## src/rtl/adc_resp_pkg.sv

```systemverilog
// Shared types for the ADC serial responder: FSM states and control-byte field positions.
package adc_resp_pkg;

   typedef enum logic [2:0] {
      ST_IDLE   = 3'd0,
      ST_CTRL   = 3'd1,
      ST_SAMPLE = 3'd2,
      ST_STROBE = 3'd3,
      ST_SHIFT  = 3'd4
   } state_t;

   localparam int CTRL_BITS = 8;
   localparam int START_BIT = 7;
   localparam int SEL_HI    = 6;
   localparam int SEL_LO    = 4;
   localparam int UNI_BIT   = 3;
   localparam int SGL_BIT   = 2;
   localparam int PD_HI     = 1;
   localparam int PD_LO     = 0;

endpackage

```

## src/rtl/adc_edge_sync.sv

```systemverilog
// Multi-flop synchronizer for an asynchronous input, with one-clock rise/fall pulses
// derived from the synchronized level.
module adc_edge_sync #(
   parameter int STAGES = 2
) (
   input  logic clk,
   input  logic rst_n,
   input  logic d,
   output logic level,
   output logic rise,
   output logic fall
);

   logic [STAGES-1:0] sync_q;
   logic              prev_q;

   always_ff @(posedge clk) begin
      if (!rst_n) begin
         sync_q <= '0;
         prev_q <= 1'b0;
      end else begin
         sync_q <= {sync_q[STAGES-2:0], d};
         prev_q <= sync_q[STAGES-1];
      end
   end

   assign level = sync_q[STAGES-1];
   assign rise  = level & ~prev_q;
   assign fall  = ~level & prev_q;

endmodule

```

## src/rtl/adc_serial_responder.sv

```systemverilog
// Device-side model of the serial ADC link: takes a control byte, fetches one sample,
// returns it MSB-first after an SSTRB marker. Define ADC_RESP_TESTPAT_EN for a counting test pattern.
module adc_serial_responder
   import adc_resp_pkg::*;
#(
   parameter int DATA_W      = 12,
   parameter int PAD_BITS    = 4,
   parameter int SYNC_STAGES = 2
) (
   input  logic              clk_clk,
   input  logic              reset_reset_n,
   input  logic              ad_sclk,
   input  logic              ad_din,
   output logic              ad_dout,
   output logic              ad_sstrb,
   output logic [2:0]        smp_chan,
   input  logic [DATA_W-1:0] smp_data,
   input  logic              smp_valid,
   output logic              smp_ready,
   output logic [7:0]        underrun_cnt,
   output logic              busy,
   output logic [2:0]        state_dbg
);

   localparam int FRAME_BITS = DATA_W + PAD_BITS;
   localparam int CNT_W      = $clog2(FRAME_BITS + 1);
   localparam logic [CNT_W-1:0] CNT_CTRL_LAST = CNT_W'(CTRL_BITS - 1);
   localparam logic [CNT_W-1:0] CNT_FRAME     = CNT_W'(FRAME_BITS);

   // Handshake: smp_ready is a single-cycle request; the sample is taken in that
   // same cycle if smp_valid is high, otherwise the previous sample is replayed.

   logic sclk_rise, sclk_fall, sclk_lvl_unused;
   logic din_lvl, din_rise_unused, din_fall_unused;

   adc_edge_sync #(.STAGES(SYNC_STAGES)) u_sclk_sync (
      .clk   (clk_clk),
      .rst_n (reset_reset_n),
      .d     (ad_sclk),
      .level (sclk_lvl_unused),
      .rise  (sclk_rise),
      .fall  (sclk_fall)
   );

   adc_edge_sync #(.STAGES(SYNC_STAGES)) u_din_sync (
      .clk   (clk_clk),
      .rst_n (reset_reset_n),
      .d     (ad_din),
      .level (din_lvl),
      .rise  (din_rise_unused),
      .fall  (din_fall_unused)
   );

   state_t                 state_q, state_d;
   logic [CNT_W-1:0]       bit_cnt;
   logic [CTRL_BITS-1:0]   ctrl;
   logic [DATA_W-1:0]      shreg;
   logic                   ctrl_unused;

`ifdef ADC_RESP_TESTPAT_EN
   logic [DATA_W-4:0]      pat_cnt;
   logic                   smp_unused;
   assign smp_unused = ^{smp_data, smp_valid};
`else
   logic [DATA_W-1:0]      last;
`endif

   assign ctrl_unused = ^{ctrl[START_BIT], ctrl[UNI_BIT], ctrl[SGL_BIT], ctrl[PD_HI:PD_LO]};

   always_ff @(posedge clk_clk) begin
      if (!reset_reset_n) state_q <= ST_IDLE;
      else                state_q <= state_d;
   end

   always_comb begin
      state_d = state_q;
      case (state_q)
         ST_IDLE:   if (sclk_rise && din_lvl) state_d = ST_CTRL;
         ST_CTRL:   if (sclk_rise && bit_cnt == CNT_CTRL_LAST) state_d = ST_SAMPLE;
         ST_SAMPLE: state_d = ST_STROBE;
         ST_STROBE: if (sclk_fall && ad_sstrb) state_d = ST_SHIFT;
         ST_SHIFT:  if (sclk_fall && bit_cnt == CNT_FRAME) state_d = ST_IDLE;
         default:   state_d = ST_IDLE;
      endcase
   end

   always_ff @(posedge clk_clk) begin
      if (!reset_reset_n) begin
         bit_cnt      <= '0;
         ctrl         <= '0;
         shreg        <= '0;
         ad_dout      <= 1'b0;
         ad_sstrb     <= 1'b0;
         underrun_cnt <= 8'd0;
`ifdef ADC_RESP_TESTPAT_EN
         pat_cnt      <= '0;
`else
         last         <= '0;
`endif
      end else begin
         case (state_q)
            ST_IDLE: begin
               if (sclk_rise && din_lvl) begin
                  ctrl    <= CTRL_BITS'(1);
                  bit_cnt <= CNT_W'(1);
               end
            end
            ST_CTRL: begin
               if (sclk_rise) begin
                  ctrl    <= {ctrl[CTRL_BITS-2:0], din_lvl};
                  bit_cnt <= bit_cnt + 1'b1;
               end
            end
            ST_SAMPLE: begin
`ifdef ADC_RESP_TESTPAT_EN
               shreg   <= {ctrl[SEL_HI:SEL_LO], pat_cnt};
               pat_cnt <= pat_cnt + 1'b1;
`else
               if (smp_valid) begin
                  shreg <= smp_data;
                  last  <= smp_data;
               end else begin
                  shreg <= last;
                  if (underrun_cnt != 8'hFF) underrun_cnt <= underrun_cnt + 8'd1;
               end
`endif
            end
            ST_STROBE: begin
               // First fall raises the strobe, the second one replaces it with the MSB.
               if (sclk_fall) begin
                  if (!ad_sstrb) begin
                     ad_sstrb <= 1'b1;
                  end else begin
                     ad_sstrb <= 1'b0;
                     ad_dout  <= shreg[DATA_W-1];
                     shreg    <= {shreg[DATA_W-2:0], 1'b0};
                     bit_cnt  <= CNT_W'(1);
                  end
               end
            end
            ST_SHIFT: begin
               // Zeros shifted into shreg provide the padding bits.
               if (sclk_fall) begin
                  if (bit_cnt == CNT_FRAME) begin
                     ad_dout <= 1'b0;
                  end else begin
                     ad_dout <= shreg[DATA_W-1];
                     shreg   <= {shreg[DATA_W-2:0], 1'b0};
                     bit_cnt <= bit_cnt + 1'b1;
                  end
               end
            end
            default: ;
         endcase
      end
   end

`ifdef ADC_RESP_TESTPAT_EN
   assign smp_ready = 1'b0;
`else
   assign smp_ready = (state_q == ST_SAMPLE);
`endif
   assign smp_chan  = ctrl[SEL_HI:SEL_LO];
   assign busy      = (state_q != ST_IDLE);
   assign state_dbg = state_q;

endmodule

```

## config.mk

```make
export PLATFORM = asap7
export DESIGN_NAME = adc_serial_responder
export DESIGN_NICKNAME = d
export VERILOG_FILES = /design/src/rtl/adc_resp_pkg.sv /design/src/rtl/adc_edge_sync.sv /design/src/rtl/adc_serial_responder.sv
export SDC_FILE = /design/constraint.sdc
export NUM_CORES = 1
export LEC_CHECK = 0
export ABC_AREA = 0
export BUFFER_PORTS_ARGS = -buffer_cell BUFx2_ASAP7_75t_R
export CAP_MARGIN = 10
export CORE_MARGIN = 1.5
export CORE_UTILIZATION = 30
export CORNER = TC
export CTS_BUF_LIST = BUFx16f_ASAP7_75t_R
export CTS_CLUSTER_SIZE = 8
export DETAILED_ROUTE_END_ITERATION = 6
export GPL_TIMING_DRIVEN = 0
export HOLD_SLACK_MARGIN = 2.0
export SETUP_SLACK_MARGIN = 10.0
export SYNTH_ARGS = -nofsm -noshare
export SYNTH_HDL_FRONTEND = slang
export SYNTH_HIERARCHICAL = 1
export SYNTH_MINIMUM_KEEP_SIZE = 0
export SYNTH_SLANG_ARGS = --single-unit
```

## constraint.sdc

```tcl
# times in ps, capacitances in fF
create_clock -name clk_clk -period 460 [get_ports clk_clk]
set_input_delay 46 -clock clk_clk [delete_from_list [all_inputs] [get_ports clk_clk]]
set_output_delay 46 -clock clk_clk [all_outputs]
set_load 0.5 [all_outputs]
```

==> results.yml, run 1 <==
min_path:
  hp-class: "in -> reg"
floorplanning:
  initial_utilization_pct: 30.9
  die_w_um: 14.9
  ios: 35
  rows: 43
  coreArea_um2: 138
  die_area_um2: 223
  fp.dieH_um: 14.9
run:
  maxCapViolations: 0
placement:
  placed_cells: 463
  gp_congestion: 0.505
  hpwlAfterDp_um: 630
  io_buffers: 33
  placed_area_um2: 47.5
final_layout:
  mostFrequentLayoutCells: "54 x DFFHQNx1, 50 x BUFx2, 40 x INVx1, 35 x NOR2x1"
  antenna_cells: 0
  nNetsFinal: 401
  design_area_um2: 49.2
  area_delta_synth_final_pct: 15.4
  fin_cells: 469
  final_common_cell: "DFFHQNx1"
  drive_gt1_share_pct: 37.6
global_route:
  gr-total-overflow: 0
  groute.usage.overall_pct: 4.73
  grt_pass1_vias: 2904
  grt_pass1_wl_um: 1400
  grt_max_degree: 15
drt:
  routedWlPerCell_um: 1.83
  vias: 3106
  ant_nets: 0
  first_pass_iters: 4
  totalWireLength_um: 857
  detail_route.drc_violations: 0
  avgViaCountPerCell: 6.62
  drt_iter0_drc: 54
synth:
  synth_area_um2: 42.6
  ys_warn_count: 34
  syn_avg_cell_area_um2: 0.124
  syn_nets: 361
  synth_cells: 344
timing:
  setup_viol: 0
  hold_violations: 0
  skew_ps: 3.21
  worstMarginPinSlew_ps: 57.7
  drv_slew: 0
  finalCriticalPeriod_ps: 294
  rsz0062_at_grt: "false"
  tns_ps: 0
  period_share_pct: 63.9
  maxSlewHeadroom_pct: 82.0
  max_freq_mhz: 3400
cts:
  cts_tree: "built"
  htreeDepth: 2
  ctsHoldBuffers: 0
  post-cts-setup-buffers: 0
  clkTransAtPathRegs_ps: 13
  clockBufferDepth: 2
  clkLatencyLatePin_ps: 43
  cts-root-buf: "BUFx16f"
  clock-sinks: 54
  cts_buffers: 5
  cts_resized: 0
worst_setup_path:
  crit_type: "reg -> reg"
  worstPathRequired_ps: 490
  end_kind: "flop"
  cp_max_fo: 10
  start_kind: "flop"
  arrival_ps: 324
power_and_ir_drop:
  power.density_nw_per_um2: 10300
  ir_worst_vdd_mv: 2.62
  cellLeakagePower_nw: 48.3
  finalPower_uw: 507
outcome:
  status: "finished clean"
==> layout make-up <==
class	instances	area (um^2)
inverters	46	2.30
clock buffers	5	1.60
multi-input cells	217	22.0
well taps	86	2.51
plain buffers	27	2.58
clock inverters	1	0.0583
repair buffers	33	2.41
fillers	690	88.7
flip-flops and latches	54	15.7
==> flip-flops by register name, summed over array words and instances, names as in the netlist <==
name	count
shreg	12
ctrl	7
ad_sstrb	1
u_sclk_sync/sync_q	2
ad_dout	1
u_sclk_sync/prev_q	1
u_din_sync/sync_q	2
last	12
bit_cnt	5
underrun_cnt	8
state_dbg	3
==> where the power goes <==
part | switching, mW | internal [mW] | total, mW
Sequential | 0.0146 | 0.174 | 0.188
Clock | 0.0496 | 0.0757 | 0.125
Combinational | 0.0986 | 0.0943 | 0.193
Total | 0.163 | 0.344 | 0.507
==> through the flow <==
step	utilization [%]	worst slack, ps	hold WS [ps]
after floorplan	-	186	50.7
after global placement	34.5	167	60.9
after detailed placement	34.5	162	60.7
after CTS	35.7	165	22.9
after global routing	35.7	155	21.8
final	35.7	166	23.4
==> worst max-delay path, stage by stage (launching register included) <==
cell      delay (ps)
DFFHQNx1          60
BUFx12f           25
INVx8              8
OR3x1             32
BUFx6f            25
INVx4             14
AO211x2           33
BUFx4f            27
AND4x1            30
OA21x2            21
==> final timing paths <==
check / start / end / slack, ps / cells past startpoint
setup / recovery: state_dbg[2] / shreg[0] / 166 / 9
hold / removal: ad_sclk / u_sclk_sync/sync_q[0] / 23 / 2
setup reg to reg: state_dbg[2] / shreg[0] / 166 / 9
hold reg to reg: u_din_sync/sync_q[0] / u_din_sync/sync_q[1] / 61 / 2
==> routing by layer <==
metal  share of wire, %  vias up  GRT usage (%)  wire length (um)
M1                    -     1250              -                 -
M2                   40     1651           10.9               345
M3                   48      172           9.25               410
M4                  8.3       33           1.45                71
M5                  3.4        0           1.38                29
M6                    0        0              0                 0
M7                    0        -              0                 0
Note: power is estimated with default switching activity, not from simulation.
==> inputs of run 2 (changes only) <==
==> constraint.sdc (replaced) <==
# times in ps, capacitances in fF
create_clock -name clk_clk -period 252 [get_ports clk_clk]
set_input_delay 25.2 -clock clk_clk [delete_from_list [all_inputs] [get_ports clk_clk]]
set_output_delay 25.2 -clock clk_clk [all_outputs]
set_load 0.5 [all_outputs]
==> run 2 against run 1 <==
Effect of this change: combinational power up 140%; register-to-register slack got worse by 180 ps; clock power up 96%; first-iteration DRC count is 26% higher; non-clock buffer count grew 34; critical path depth is the same; sequential cell count unchanged; hold slack got worse by 20 ps; setup slack worse by 180 ps; critical endpoint unchanged; die area is the same; power up 110%; highest routed layer unchanged; the flow now finishes with violations (negative setup slack); sequential power grew 81%.
==> results.yml, run 2 (same netlist as run 1, synthesis figures left out) <==
global_route:
  groute.usage.overall_pct: 5.08
  grt_pass1_vias: 3137
  gr-usage-m2_pct: 11.7
  busiest_layer: "M2"
  gr-total-overflow: 0
  grt_max_degree: 18
  grt_pass1_wl_um: 1510
  grt_use_m4_pct: 1.33
  globalRoutem3Util_pct: 10.4
cts:
  clockBufferDepth: 2
  cts_tree: "built"
  clkTransAtPathRegs_ps: 13
  clkLatencyLatePin_ps: 42
  ctsHoldBuffers: 0
  cts-root-buf: "BUFx16f"
  htreeDepth: 2
  cts_buffers: 5
  clock-sinks: 54
final_layout:
  fin_cells: 505
  area_delta_synth_final_pct: 26.7
  nNetsFinal: 435
  final_common_cell: "DFFHQNx1"
  fillCellCount: 664
  top_regs: "last (12), shreg (12), underrun_cnt (8)"
  drive_gt1_share_pct: 44.9
  design_area_um2: 54.0
  mostFrequentLayoutCells: "54 x DFFHQNx1, 45 x BUFx2, 39 x INVx1, 34 x NOR2x1"
  antenna_cells: 0
timing:
  finalCriticalPeriod_ps: 271
  setup_viol: 25
  hold_violations: 0
  rsz0062_at_grt: "true"
  max_freq_mhz: 3690
  hold_slack_ps: 3.01
  tns_ps: -308
  period_share_pct: 107
  setup_ws_ps: -18.9
  skew_ps: 2.90
  maxSlewHeadroom_pct: 81.5
  worstMarginPinSlew_ps: 59.1
  drv_slew: 0
power_and_ir_drop:
  p_int_uw: 709
  power_frac_seq_pct: 32.5
  swShare_pct: 32.1
  p_sw_uw: 335
  cellLeakagePower_nw: 58.1
  finalPower_mw: 1.04
  p_comb_share_pct: 44.0
  ir_worst_vdd_mv: 5.69
  power_frac_clock_pct: 23.5
  power.density_nw_per_um2: 19400
placement:
  gp_congestion: 0.503
  placed_area_um2: 47.9
  io_buffers: 33
  hpwlAfterDp_um: 626
  placed_cells: 463
floorplanning:
  die_area_um2: 223
  fp.dieH_um: 14.9
  coreArea_um2: 138
  die_w_um: 14.9
  ios: 35
  rows: 43
  initial_utilization_pct: 30.9
outcome:
  status: "finished, violations left"
  violations: "negative setup slack"
worst_setup_path:
  path_common_cell: "BUFx6f"
  arrival_ps: 301
  cpPeakStageDelay_ps: 53
  start_kind: "flop"
  crit_chain: "BUFx12 -> INVx8 -> OR3x1 -> BUFx6f -> INVx5 -> AO211x2 -> BUFx6f -> AND4x1 -> OA21x2"
  end_kind: "flop"
  cp_slowest_cell: "DFFHQNx1"
  worstPathRequired_ps: 283
  crit_type: "reg -> reg"
  cp_max_fo: 7
min_path:
  hp-class: "in -> reg"
drt:
  avgViaCountPerCell: 6.37
  first_pass_iters: 4
  routedWlPerCell_um: 1.81
  detail_route.drc_violations: 0
  drt_iter0_drc: 68
  vias: 3219
  ant_nets: 0
  totalWireLength_um: 912
run:
  maxCapViolations: 0
[run 2: changes by cell type in the layout (fill, tap and decap cells not counted), moves of 2 or more]
| cell | previous run | this run |
|---|---|---|
| BUFx2 | 50 | 45 |
| BUFx3 | 3 | 28 |
| BUFx6f | 4 | 18 |
| INVx4 | 4 | 2 |
| INVx5 | 0 | 2 |
| NAND2x1 | 20 | 18 |
| NAND2x2 | 0 | 2 |
| NOR3x1 | 4 | 2 |
| NOR3x2 | 0 | 2 |
[run 2: critical path, delay by kind of cell, from the launching register on]
kind / cells / cell delay (ps)
compound gates: 2 / 55
buf+inv: 5 / 91
flops: 1 / 53
simple gates: 2 / 57
[run 2: power groups by stage]
| stage | Clock, mW | Combinational, mW | Sequential (mW) |
|---|---|---|---|
| after global routing | 0.256 | 0.479 | 0.341 |
| after global placement | 0 | 0.359 | 0.349 |
| after CTS | 0.248 | 0.457 | 0.340 |
| after floorplan | 0 | 0.312 | 0.347 |
| final | 0.245 | 0.459 | 0.340 |
| after detailed placement | 0 | 0.360 | 0.350 |
[run 2: timing repair]
action	CTS	global route
endpoints found under the setup margin	42	45
gates cloned	4	0
pin swaps	15	15
setup buffers	30	1
resized for setup	29	5
[run 2: cell type report]
| type | instances | area (um^2) | share of cell area, % |
|---|---|---|---|
| Clock buffer | 5 | 1.60 | 2.97 |
| Multi-Input combinational cell | 217 | 22.6 | 41.8 |
| Buffer | 26 | 2.99 | 5.54 |
| Sequential cell | 54 | 15.7 | 29.2 |
| Tap cell | 86 | 2.51 | 4.65 |
| Timing Repair Buffer | 68 | 5.98 | 11.1 |
| Inverter | 46 | 2.35 | 4.35 |
| Clock inverter | 3 | 0.248 | 0.459 |
[run 2: path summary, 6_finish.rpt]
check	startpoint	end	slack, ps	cells after the start
setup reg to reg	state_dbg[2]	shreg[0]	-19	9
hold reg to reg	u_din_sync/sync_q[0]	u_din_sync/sync_q[1]	60	2
hold / removal	ad_sclk	u_sclk_sync/sync_q[0]	3	2
setup / recovery	state_dbg[2]	shreg[0]	-19	9
[run 2: layer usage]
| metal | wire [um] | vias up |
|---|---|---|
| M2 | 381 | 1732 |
| M3 | 448 | 143 |
| M7 | 0 | - |
| M1 | - | 1318 |
| M4 | 57 | 26 |
| M6 | 0 | 0 |
| M5 | 25 | 0 |
[run 2: through the flow]
stage / util (%) / setup WS [ps]
global route: 39.1 / -27.2
global placement: 34.7 / -36.5
finish: 39.1 / -18.9
detailed placement: 34.7 / -36.6
floorplan: - / -15.8
CTS: 39.0 / -17.5
==> inputs of run 3 (changes only) <==
--- a/config.mk
+++ b/config.mk
@@ -8,14 +8,15 @@
 export ABC_AREA = 0
 export BUFFER_PORTS_ARGS = -buffer_cell BUFx2_ASAP7_75t_R
 export CAP_MARGIN = 10
-export CORE_MARGIN = 1.5
-export CORE_UTILIZATION = 30
+export CORE_MARGIN = 3
+export CORE_UTILIZATION = 53
 export CORNER = TC
 export CTS_BUF_LIST = BUFx16f_ASAP7_75t_R
 export CTS_CLUSTER_SIZE = 8
 export DETAILED_ROUTE_END_ITERATION = 6
 export GPL_TIMING_DRIVEN = 0
 export HOLD_SLACK_MARGIN = 2.0
+export PLACE_DENSITY = 0.77
 export SETUP_SLACK_MARGIN = 10.0
 export SYNTH_ARGS = -nofsm -noshare
 export SYNTH_HDL_FRONTEND = slang
==> run 3 against run 2 <==
Effect of this change: the flow still finishes with violations (negative setup slack); register-to-register slack got worse by 2 ps; final cell count decreased by 1.8%; routed wire length increased by 6.1%; hold slack improved by 0.31 ps; combinational power increased by 11%; maximum frequency decreased by 0.57%; largest power group unchanged.
==> results.yml, run 3 (same netlist as run 1, synthesis figures left out) <==
timing:
  maxSlewHeadroom_pct: 81.6
  hold_slack_ps: 3.32
  setup_ws_ps: -20.4
  max_freq_mhz: 3670
  finalCriticalPeriod_ps: 272
  tns_ps: -369
  hold_violations: 0
  rsz0062_at_grt: "true"
  period_share_pct: 108
  worstMarginPinSlew_ps: 58.9
  setup_viol: 37
  skew_ps: 3.79
  drv_slew: 0
worst_setup_path:
  cp_max_fo: 7
  arrival_ps: 308
  start_kind: "flop"
  worstPathRequired_ps: 288
  crit_type: "reg -> reg"
  end_kind: "flop"
cts:
  clkLatencyLatePin_ps: 43
  cts-root-buf: "BUFx16f"
  clockBufferDepth: 2
  clkTransAtPathRegs_ps: 14
  cts_tree: "built"
  cts_buffers: 5
  htreeDepth: 2
  clock-sinks: 54
final_layout:
  design_area_um2: 55.8
  final_common_cell: "DFFHQNx1"
  fin_cells: 496
  nNetsFinal: 448
  antenna_cells: 0
  drive_gt1_share_pct: 47.5
  fin_util_pct: 72.4
  top_regs: "last (12), shreg (12), underrun_cnt (8)"
  mostFrequentLayoutCells: "54 x DFFHQNx1, 43 x BUFx2, 37 x INVx1, 35 x BUFx3, 34 x NOR2x1"
  area_delta_synth_final_pct: 30.9
  fillCellCount: 364
floorplanning:
  rows: 32
  die_w_um: 15.0
  ios: 35
  die_area_um2: 224
  fp.dieH_um: 15.0
  initial_utilization_pct: 55.4
  coreArea_um2: 77.0
drt:
  detail_route.drc_violations: 0
  ant_nets: 0
  drt_iter0_drc: 71
  first_pass_iters: 4
  totalWireLength_um: 968
  routedWlPerCell_um: 1.95
  vias: 3310
  avgViaCountPerCell: 6.67
power_and_ir_drop:
  p_sw_uw: 351
  p_int_uw: 774
  cellLeakagePower_nw: 63.3
  power_frac_seq_pct: 30.5
  power.density_nw_per_um2: 20200
  finalPower_mw: 1.12
  ir_worst_vdd_mv: 8.28
  power_frac_clock_pct: 24.0
  p_comb_share_pct: 45.5
  swShare_pct: 31.2
outcome:
  violations: "negative setup slack"
  status: "finished, violations left"
global_route:
  grt_max_degree: 18
  grt_pass1_wl_um: 1520
  grt_pass1_vias: 3185
  gr-total-overflow: 0
  groute.usage.overall_pct: 5.03
placement:
  io_buffers: 33
  place_worst_setup_slack_ps: -32.2
  placed_area_um2: 47.3
  hpwlAfterDp_um: 625
  placed_cells: 441
  gp_congestion: 0.542
min_path:
  hp-class: "in -> reg"
run:
  maxCapViolations: 0
## run 3: repair_timing
action	CTS	global route
endpoints found under the hold margin	0	0
hold buffers	0	0
setup buffers	36	6
gates resized for setup	31	19
pin swaps	14	28
cloned	4	1
endpoints found under the setup margin	42	49
## run 3: worst paths after layout
check                       startpoint                    end  slack [ps]  cells after the start
setup / recovery          state_dbg[2]             bit_cnt[0]         -20                      8
hold / removal                 ad_sclk  u_sclk_sync/sync_q[0]           3                      2
setup reg to reg          state_dbg[2]             bit_cnt[0]         -20                      8
hold reg to reg   u_din_sync/sync_q[0]   u_din_sync/sync_q[1]          61                      2
## run 3: area by class of cell
type,count,area [um^2],share of cell area (%)
Timing Repair Buffer,80,7.41,13.3
Clock buffer,6,1.92,3.45
Inverter,46,2.39,4.29
Buffer,27,3.54,6.35
Sequential cell,54,15.7,28.2
Tap cell,64,1.87,3.35
Clock inverter,2,0.175,0.314
Multi-Input combinational cell,217,22.7,40.7
## run 3: routing by layer
layer	vias up	part of all wire, %	wire length [um]	global-route usage, %
M7	-	0	0	0
M6	0	0	0	0
M5	0	3.6	35	1.41
M4	24	9.7	94	2.48
M3	175	47	456	9.56
M2	1766	39	381	11.0
M1	1345	-	-	-
## run 3: worst max-delay path, stage by stage (launching register included)
cell and delay [ps]:
DFFHQNx1 53, BUFx12 28, INVx8 7, OR3x1 31, BUFx6f 20, OA211x2 33
BUFx6f 22, OR4x1 32, OA211x2 37
## run 3: power groups by stage
stage                     Sequential [mW]  Clock [mW]  Combinational [mW]
final                               0.343       0.270               0.511
after global routing                0.344       0.278               0.529
after CTS                           0.342       0.270               0.466
after detailed placement            0.350           0               0.358
after global placement              0.349           0               0.356
after floorplan                     0.347           0               0.312
